[config.mk]
export PLATFORM = ihp-sg13g2
export DESIGN_NAME = lsosc
export DESIGN_NICKNAME = d
export VERILOG_FILES = /design/src/rtl/lsosc_pkg.sv /design/src/rtl/lsosc_sync_2ff.sv /design/src/rtl/lsosc.sv
export SDC_FILE = /design/constraint.sdc
export NUM_CORES = 1
export LEC_CHECK = 0
export ABC_AREA = 0
export ABC_CLOCK_PERIOD_IN_PS = 1050
export BUFFER_PORTS_ARGS = -buffer_cell sg13g2_buf_4
export CAP_MARGIN = 20
export CORE_MARGIN = 24
export CORE_UTILIZATION = 53
export CTS_CLUSTER_DIAMETER = 60
export DETAILED_ROUTE_END_ITERATION = 8
export GPL_ROUTABILITY_DRIVEN = 0
export PLACE_DENSITY = 0.76
export SETUP_SLACK_MARGIN = 0.02
export SYNTH_ARGS = -nofsm -noshare
export SYNTH_HDL_FRONTEND = slang
export SYNTH_SLANG_ARGS = --single-unit
[constraint.sdc]
create_clock -name clk -period 1.05 [get_ports clk]
set_input_delay 0.21 -clock clk [delete_from_list [all_inputs] [get_ports clk]]
set_output_delay 0.21 -clock clk [all_outputs]
set_load 0.01 [all_outputs]
[src/rtl/lsosc_pkg.sv]
// Shared types and defaults for the behavioural low-frequency oscillator model.
// States, default divider/settling constants and a counter width helper.
package lsosc_pkg;

  typedef enum logic [1:0] {
    ST_OFF     = 2'd0,
    ST_STARTUP = 2'd1,
    ST_RUN     = 2'd2
  } lsosc_state_t;

  // 48 MHz reference: 2400 cycles per half-period gives 10 kHz, 4800 cycles is 100 us.
  localparam int DIV_HALF_DEF = 2400;
  localparam int PU_DELAY_DEF = 4800;

  function automatic int cnt_width(input int n);
    return (n > 1) ? $clog2(n) : 1;
  endfunction

endpackage

[src/rtl/lsosc_sync_2ff.sv]
// Two-flop synchronizer for a single asynchronous level into the clk domain.
module sync_2ff (
  input  logic clk,
  input  logic rst_n,
  input  logic d,
  output logic q
);

  logic meta;

  always_ff @(posedge clk or negedge rst_n) begin
    if (!rst_n) begin
      meta <= 1'b0;
      q    <= 1'b0;
    end else begin
      meta <= d;
      q    <= meta;
    end
  end

endmodule

[src/rtl/lsosc.sv]
// Low-frequency oscillator model: divides the reference clock down to CLKLF after
// a power-up settling delay, with an enable that only ever gates whole high pulses.
module lsosc
  import lsosc_pkg::*;
#(
  parameter int DIV_HALF = DIV_HALF_DEF,
  parameter int PU_DELAY = PU_DELAY_DEF
) (
  input  logic clk,
  input  logic rst_n,
  input  logic CLKLFPU,
  input  logic CLKLFEN,
  output logic CLKLF,
  output logic lf_ready
);

  localparam int DW = cnt_width(DIV_HALF);
  localparam int PW = cnt_width(PU_DELAY);
  localparam logic [DW-1:0] DIV_TC = DW'(DIV_HALF - 1);
  localparam logic [PW-1:0] PU_TC  = PW'(PU_DELAY - 1);

  logic pu_s;
  logic en_s;

  lsosc_state_t  state, state_d;
  logic [PW-1:0] pu_cnt, pu_cnt_d;
  logic [DW-1:0] div_cnt, div_cnt_d;
  logic          phase, phase_d;
  logic          gate_en, gate_en_d;
  logic          ready_d;
  logic          clklf_d;

  sync_2ff u_sync_pu (
    .clk   (clk),
    .rst_n (rst_n),
    .d     (CLKLFPU),
    .q     (pu_s)
  );

  sync_2ff u_sync_en (
    .clk   (clk),
    .rst_n (rst_n),
    .d     (CLKLFEN),
    .q     (en_s)
  );

  always_ff @(posedge clk or negedge rst_n) begin
    if (!rst_n) begin
      state    <= ST_OFF;
      pu_cnt   <= '0;
      div_cnt  <= '0;
      phase    <= 1'b0;
      gate_en  <= 1'b0;
      lf_ready <= 1'b0;
      CLKLF    <= 1'b0;
    end else begin
      state    <= state_d;
      pu_cnt   <= pu_cnt_d;
      div_cnt  <= div_cnt_d;
      phase    <= phase_d;
      gate_en  <= gate_en_d;
      lf_ready <= ready_d;
      CLKLF    <= clklf_d;
    end
  end

  // Everything defaults to the OFF values, so leaving RUN/STARTUP clears all state.
  always_comb begin
    state_d   = state;
    pu_cnt_d  = '0;
    div_cnt_d = '0;
    phase_d   = 1'b0;
    gate_en_d = 1'b0;
    ready_d   = 1'b0;

    case (state)
      ST_OFF: begin
        if (pu_s) state_d = ST_STARTUP;
      end
      ST_STARTUP: begin
        if (!pu_s) begin
          state_d = ST_OFF;
        end else if (pu_cnt == PU_TC) begin
          state_d = ST_RUN;
          ready_d = 1'b1;
        end else begin
          pu_cnt_d = pu_cnt + 1'b1;
        end
      end
      ST_RUN: begin
        if (!pu_s) begin
          state_d = ST_OFF;
        end else begin
          ready_d   = 1'b1;
          phase_d   = phase;
          gate_en_d = gate_en;
          if (div_cnt == DIV_TC) begin
            phase_d = ~phase;
            // Enable is sampled only at a rising phase so a pulse is never cut short.
            if (!phase) gate_en_d = en_s;
          end else begin
            div_cnt_d = div_cnt + 1'b1;
          end
        end
      end
      default: state_d = ST_OFF;
    endcase

    clklf_d = phase_d & gate_en_d;
  end

endmodule

Yosys cells after proc, flatten, opt, wreduce, memory -nomap -nowiden
Index checks and enable logic that the tools add are counted.

Flip-flop bits (word level): 35. Input bits: 4. Output and inout port bits: 2. Logic and storage cells: 46.

$add $sub $neg: 2. Equal/unequal tests: 7. Muxes and demuxes: 22. Bitwise logic cells: 2. Reduce and logical (&&, ||, !) cells: 2.

Operators with widths (number): $mux W13 (3); $mux W12 (3); $add A13 B1 Y13 const B (1); $eq A13 B13 Y1 const B (1); $add A12 B1 Y12 const B (1); $eq A12 B12 Y1 const B (1); $mux W1 (10); $mux W2 (4); $pmux W2 S3 (1); $ne A3 B3 Y1 const B (1); $reduce_and A3 Y1 (1); $eq A2 B1 Y1 const B (1); $eq A2 B2 Y1 const B (1); $logic_not A2 Y1 (1); $ne A2 B1 Y1 const B (1); $ne A2 B2 Y1 const B (1); $pmux W1 S2 (1); $and A1 B1 Y1 (1); $not A1 Y1 (1).

Logic depth before layout (Yosys ltp)
Gate-level depths: netlist (run 1).

Word-level depth: 5. Gate-level depth with buffers: 5. Gate-level depth less buffers: 4.

Hierarchy
From an unflattened synthesis (run 1), not the netlist that was laid out.

Cells, all modules: 149. Area, all modules: 2926.6 µm².

Modules (own cells, without submodules): lsosc (times used 1, cells an instance 145, area each 2730.7 µm², sequential area each 1518.7 µm²); sync_2ff (times used 2, cells an instance 2, area each 98.0 µm², sequential area each 98.0 µm²).

Least setup slack after synthesis (run 1)
No wires, ideal clock.

Path kind: reg-to-reg. Start: reg div_cnt[0]. End: reg div_cnt[11]. Setup time: 0.125 ns. Arrival: 0.831 ns. Data required time: 0.925 ns. Slack: 0.094 ns. Stages on the path, launching flop included: 5. Buffers on the path: 0. Clock period less this slack: 0.956 ns. Path through: dfrbpq_1 -> nand4_1 -> nor4_1 -> xnor2_1 -> nor3_1.

Word-level cells in the longest chain between the ends: 4. Elaborated cells between the ends (all ways): 5. Classes of those cells: add/sub (1); eq/ne (1); mux (3).

Ends and longest elaborated chain: start, declared (RTL line lsosc.sv:27) `logic [DW-1:0] div_cnt, div_cnt_d;`; start signal, assigned (RTL line lsosc.sv:59) `div_cnt <= div_cnt_d;`; $add A12 B1 Y12 / $eq A12 B12 Y1 (equally long branches) (RTL line lsosc.sv:102, lsosc.sv:97); $mux W12 * (RTL line lsosc.sv:97) `if (div_cnt == DIV_TC) begin`; $mux W12 * (RTL line lsosc.sv:91) `if (!pu_s) begin`; $mux W12 * (RTL line lsosc.sv:76) `case (state)`; named net div_cnt_d[11] (RTL line lsosc.sv:27).

Mark *: on every way through the listed nets, which the timed path passes. The rest lies on a longest branch. A chain may end at the register's enable or synchronous reset.

Worst setup path after layout (run 1)
Start: reg pu_cnt[1]. End: reg state[0].

Word-level cells in the longest chain between the ends: 3.

Ends and longest elaborated chain: start, declared (RTL line lsosc.sv:26) `logic [PW-1:0] pu_cnt, pu_cnt_d;`; start signal, assigned (RTL line lsosc.sv:58) `pu_cnt <= pu_cnt_d;`; $eq A13 B13 Y1 (RTL line lsosc.sv:83) `end else if (pu_cnt == PU_TC) begin`; $ne A3 B3 Y1 (no line); $reduce_and A3 Y1 (no line); end signal, assigned (RTL line lsosc.sv:57) `state <= state_d;`; end, declared (RTL line lsosc.sv:25) `lsosc_state_t state, state_d;`.

No other way between the ends.

==> out/metrics.cfg, run 1 <==
[run_status]
outcome = finished clean

[detailed_routing]
drtAntennaViolNets = 0
drtIter0Drc = 79
vias = 1119
remaining_drc_errors = 0
drt_wl_total_um = 3830
drt_pass1_iterations = 4
wire_per_inst_um = 21.4
routed_via_density = 6.25

[die]
row_count = 18
core_area_um2 = 5000
fp.dieW_um = 122
die_h_um = 122
io_pins = 6
tap-cell-count = 0
die-area_um2 = 14800
start_util_pct = 57.7

[synth]
ys.flop_type = dfrbpq_1
syn_area_um2 = 2880
ys_seq_area_share_pct = 59.4
post-synth-top-count-cell = dfrbpq_1
synth-seq-cells = 35
synth_top_area_share_pct = 59.4
synth.avg_cell_area_um2 = 19.1
syn_nets = 155
syn_inst = 151
synth.distinct_cells = 23
yosysWarningCount = 1
yosysTopAreaCell = dfrbpq_1
yosys-top-cells-area = dfrbpq_1, nor2_1, xnor2_1, xor2_1, nand4_1
netlist_top_cells_count = dfrbpq_1, nor2_1, xnor2_1

[placed_design]
dp_hpwl_um = 2740
io_buffers = 5
placed_area_um2 = 3010

[clock_network]
cts_buffers = 9
cts.hold.buffers_added = 0
cts_tree = built
cts_htree_levels = 3
clock_sinks = 35
cts_root_buf = buf_4
clk_latency_ns = 0.22
clkTransAtPathRegs_ns = 0.04
cts_buffer_depth = 2

[worst_setup_path]
cp-start-kind = register
crit_buf_inv = 0
reg2reg_setup_slack_ns = 0.08
crit_family = simple AND/OR/NAND/NOR gates
crit_required_ns = 1.15
worstRegToRegCells = 4
crit_path_end_kind = register
critPathMaxFanout = 6
worst_ep_arrival_time_ns = 1.07
worstPathCellList = and4_2, and3_1, a21o_2, o21ai_1
crit_type = register to register
slowest_delay_ns = 0.25
slowest_stage = and4_2
cp.depth = 4

[power_and_ir_drop]
irDropWorstVdd_mv = 5.23
p_switching_w = 0.000352
seq_power_share_pct = 72.4
p_clk_share_pct = 25.3
leakage_nw = 124
p_per_area_nw_per_um2 = 784
combPwrFrac_pct = 2.2
netSwitchingFraction_pct = 14.0
internal-power_w = 0.00216

[timing]
fmax_mhz = 1030
finalMaxSlewViolations = 0
skew_ns = 0.00452
rsz0062_at_grt = false
drv_fanout = 0
slew_headroom_pct = 90.7
min_period_ns = 0.968
period_share_pct = 92.2
finalSetupTns_ns = 0
hold_viol_final = 0
tightest_slew_ns = 0.232
setup_viol_count_final = 0

[global_routing]
grt_start_max_net_pins = 9
track_usage_pct = 4.02
grt_overflow = 0
grt_first_pass_wirelength_um = 6360
grt_pass1_vias = 1119
antenna_found_initial = 0

[final_layout]
finalNetCount = 180
diodes = 0
drive_above_1_share_pct = 13.4
design_area_um2 = 3210
syn_to_final_growth_pct = 11.3

[worst_hold_path]
worstHoldPathType = primary input to register
hold_depth = 1

[flow_run]
cap_violations = 0

==> worst reg2reg max path: stages (launching register included) <==
cell and delay [ns]:
dfrbpq_1 0.23, and4_2 0.25, and3_1 0.17, a21o_2 0.15, o21ai_1 0.06
==> final timing paths <==
check / from / end
min in group asynchronous: rst_n / state[1]
worst max-delay path: pu_cnt[1] / state[0]
worst min register to register: u_sync_pu.meta / u_sync_pu.q
max in group asynchronous: rst_n / div_cnt[4]
worst max register to register: pu_cnt[1] / state[0]
worst min-delay path: CLKLFEN / u_sync_en.meta
==> flip-flops by register name, indices dropped and copies added, names as in the netlist <==
name and count:
pu_cnt 13, div_cnt 12, state 2, CLKLF 1
gate_en 1, lf_ready 1, phase 1, u_sync_en.meta 1
u_sync_en.q 1, u_sync_pu.meta 1, u_sync_pu.q 1
==> per-layer routing <==
metal	track usage, %	part of all wire [%]	routed length, µm	vias up
Metal4	0	2.6	100	0
Metal3	6.72	45	1740	28
Metal1	-	-	-	594
Metal5	0	0	0	-
Metal2	9.70	52	1990	497
==> power groups by stage <==
stage / clock network, W / logic (W) / registers, W
2_1_floorplan: 0 / 0.0000195 / 0.00184
3_3_place_gp: 0 / 0.0000532 / 0.00184
3_5_place_dp: 0 / 0.0000564 / 0.00184
4_1_cts: 0.000653 / 0.0000570 / 0.00182
5_1_grt: 0.000719 / 0.0000629 / 0.00182
6_report: 0.000637 / 0.0000565 / 0.00182
==> cells in the final DEF, fill, tap and decap left out, types with 3 or more instances in the layout <==
cell	n
nor2_1	26
and4_1	4
nand2_1	7
nand3b_1	3
dfrbpq_1	33
xnor2_1	13
nand4_1	8
o21ai_1	5
buf_1	12
nand3_1	7
inv_1	11
xor2_1	10
buf_4	14
nor3_1	8
==> final cells by class <==
| type | count | area, µm² |
|---|---|---|
| sequential | 35 | 1720 |
| timing repair buffer | 18 | 169 |
| inverter | 6 | 32.7 |
| multi-input combinational | 106 | 1130 |
| fill | 248 | 1790 |
| clock inverter | 5 | 27.2 |
| clock buffer | 9 | 131 |
==> stage by stage <==
stage / setup slack, ns / hold WS [ns] / power, W / cells / utilization, %
2_1_floorplan: 0.0944 / 0.184 / 0.00186 / 151 / -
3_3_place_gp: 0.0886 / 0.184 / 0.00190 / 164 / 60.3
3_5_place_dp: 0.0486 / 0.184 / 0.00190 / 164 / 60.3
4_1_cts: 0.0322 / 0.0679 / 0.00253 / 178 / 63.5
5_1_grt: 0.0244 / 0.0475 / 0.00260 / 179 / 64.2
6_report: 0.0816 / 0.0750 / 0.00252 / 179 / 64.2
==> repair_timing <==
| item | in CTS | in global routing |
|---|---|---|
| setup endpoints to repair | 0 | 12 |
| gates resized for setup | 0 | 7 |
| setup buffers | 0 | 1 |
==> cells by family (layout without fill, tap and decap cells) <==
| family | count (synthesis) | count (layout) | share of synthesized area (%) |
|---|---|---|---|
| AND/OR/NAND/NOR | 74 | 74 | 23.5 |
| flip-flops | 35 | 35 | 59.4 |
| XOR/XNOR | 23 | 23 | 11.6 |
| buffers and inverters | 10 | 38 | 2.20 |
| AO/OA/AOI/OAI | 8 | 8 | 2.64 |
| multiplexers | 1 | 1 | 0.629 |
Power figures use the tool's default switching activity.
==> inputs of run 2 (changes only) <==
==> constraint.sdc (replaced) <==
create_clock -name clk -period 1.05 [get_ports clk]
set_input_delay 0.0525 -clock clk [delete_from_list [all_inputs] [get_ports clk]]
set_output_delay 0.0525 -clock clk [all_outputs]
set_load 0.01 [all_outputs]
==> out/metrics.cfg, run 2 (synthesis gave the netlist of run 1 again) <==
[clock_network]
clock_sinks = 35  ; unchanged
cts_root_buf = buf_4
clkTransAtPathRegs_ns = 0.04  ; about the same
cts_htree_levels = 3  ; unchanged
clk_latency_ns = 0.22  ; about the same
cts_buffers = 9  ; unchanged
cts_tree = built
cts_buffer_depth = 2  ; unchanged

[timing]
skew_ns = 0.00448  ; -0.0000392 ns
hold_viol_final = 0  ; unchanged
setup_viol_count_final = 0  ; unchanged
rsz0062_at_grt = true
period_share_pct = 95.7  ; +3.5 points
fmax_mhz = 995  ; -3.6%
slew_headroom_pct = 90.7  ; about the same
drv_fanout = 0  ; unchanged
finalMaxSlewViolations = 0  ; unchanged
hold_ws_ns = 0.0404  ; -0.0346 ns
min_period_ns = 1.00  ; +0.0363 ns
tightest_slew_ns = 0.234  ; +0.00175 ns

[worst_setup_path]
r2r-start = div_cnt[5]
worstRegToRegCells = 4  ; unchanged
worst_ep_arrival_time_ns = 1.09  ; +0.02 ns
crit_type = register to register
rr_endpoint = div_cnt[11]
cp-start-kind = register
reg2reg_setup_slack_ns = 0.05  ; -0.04 ns
crit_required_ns = 1.14  ; about the same
critPathMaxFanout = 5  ; -1
crit_path_end_kind = register

[final_layout]
drive_above_1_share_pct = 14.1  ; +0.72 points
fillers = 239  ; -3.6%
layout_commonest_cell = dfrbpq_1
final_util_pct = 65.6  ; +1.3 points
diodes = 0  ; unchanged
largest_reg_flops = 13  ; unchanged
syn_to_final_growth_pct = 13.6
finalNetCount = 185  ; +2.8%
layout_common_cells = dfrbpq_1, nor2_1, buf_4, buf_1, xnor2_1
fin_cells = 184  ; +2.8%
largest_register = pu_cnt
reg_top3 = pu_cnt x13, div_cnt x12, state x2

[die]
core_area_um2 = 5000  ; unchanged
io_pins = 6  ; unchanged
start_util_pct = 57.7  ; unchanged
row_count = 18  ; unchanged
die-area_um2 = 14800  ; unchanged
fp.dieW_um = 122  ; unchanged
tap-cell-count = 0  ; unchanged
die_h_um = 122  ; unchanged

[power_and_ir_drop]
seq_power_share_pct = 72.3  ; about the same
p_per_area_nw_per_um2 = 770  ; -1.8%
irDropWorstVdd_mv = 7.20  ; +38%
p_clk_share_pct = 25.3  ; about the same
p_switching_w = 0.000354  ; +0.67%
netSwitchingFraction_pct = 14.0  ; +0.058 points
leakage_nw = 121  ; -2.7%
internal-power_w = 0.00217  ; +0.18%
combPwrFrac_pct = 2.4  ; +0.2 points

[placed_design]
io_buffers = 5  ; unchanged
dp_hpwl_um = 3110  ; +13%
numPlacedInstances = 165  ; +0.61%

[detailed_routing]
top_layer = Metal4
routed-wl-metal4_um = 112  ; +12%
wire_per_inst_um = 23.3  ; +9.1%
drtAntennaViolNets = 0  ; unchanged
vias = 1149  ; +2.7%
drtIter0Drc = 55  ; -30%
wl_metal3_um = 1720  ; -1.4%
drt_wl_total_um = 4300  ; +12%
remaining_drc_errors = 0  ; unchanged
metal2_length_um = 2470  ; +24%
routed_via_density = 6.24  ; -0.11%
drt_pass1_iterations = 4  ; unchanged

[flow_run]
cap_violations = 0  ; unchanged

[global_routing]
grt_first_pass_wirelength_um = 7030  ; +10%
grt_overflow = 0  ; unchanged
track_usage_pct = 4.42  ; +0.40 points
antenna_found_initial = 0  ; unchanged
grt_start_max_net_pins = 9  ; unchanged
grt_pass1_vias = 1127  ; +0.71%

[worst_hold_path]
worstHoldPathType = primary input to async pin

[run_status]
outcome = finished clean

-- run 2: worst max-delay path by stage --
stage	startpoint	endpoint	cells past startpoint
floorplan	div_cnt[0]	div_cnt[11]	4
global placement	div_cnt[1]	div_cnt[11]	5
detailed placement	div_cnt[1]	div_cnt[11]	5
CTS	div_cnt[1]	div_cnt[11]	5
global route	div_cnt[5]	div_cnt[11]	4
finish	div_cnt[5]	div_cnt[11]	4
-- run 2: power by group through the flow --
| stage | logic, W | clock network, W | registers (W) |
|---|---|---|---|
| after CTS | 0.0000620 | 0.000648 | 0.00182 |
| after floorplan | 0.0000195 | 0 | 0.00184 |
| after global placement | 0.0000535 | 0 | 0.00184 |
| final | 0.0000611 | 0.000638 | 0.00182 |
| after global routing | 0.0000674 | 0.000711 | 0.00182 |
| after detailed placement | 0.0000572 | 0 | 0.00184 |
-- run 2: routing by layer --
layer,vias up,GRT usage [%]
Metal4,0,0
Metal5,-,0
Metal3,31,6.50
Metal2,514,11.8
Metal1,604,-
-- run 2: layout make-up --
cell class	instances	area [µm²]	area share, %
clock inverters	5	27.2	0.831
flip-flops and latches	35	1720	52.5
inverters	6	32.7	0.997
repair buffers	23	225	6.87
clock buffers	9	131	3.99
multi-input cells	106	1140	34.8
-- run 2: through the flow --
step	area [µm²]	setup WS, ns	TNS [ns]	total power [W]
after global routing	3280	-0.00578	-0.00578	0.00260
after floorplan	2880	0.0944	0	0.00186
final	3280	0.0453	0	0.00252
after detailed placement	3020	0.0347	0	0.00190
after global placement	3020	0.0576	0	0.00190
after CTS	3210	0.0445	0	0.00253
-- run 2: critical path: stages (launching register included) --
cell,delay (ns)
dfrbpq_1,0.25
nand3_1,0.25
nor4_2,0.20
xnor2_1,0.10
nor3_1,0.08
-- run 2: repair_timing --
item | CTS | global route
hold buffers | 2 | 0
hold endpoints to repair | 2 | 0
pin swaps | 0 | 5
setup buffers | 0 | 3
gates resized for setup | 1 | 7
endpoints found under the setup margin | 1 | 15
cloned | 0 | 0
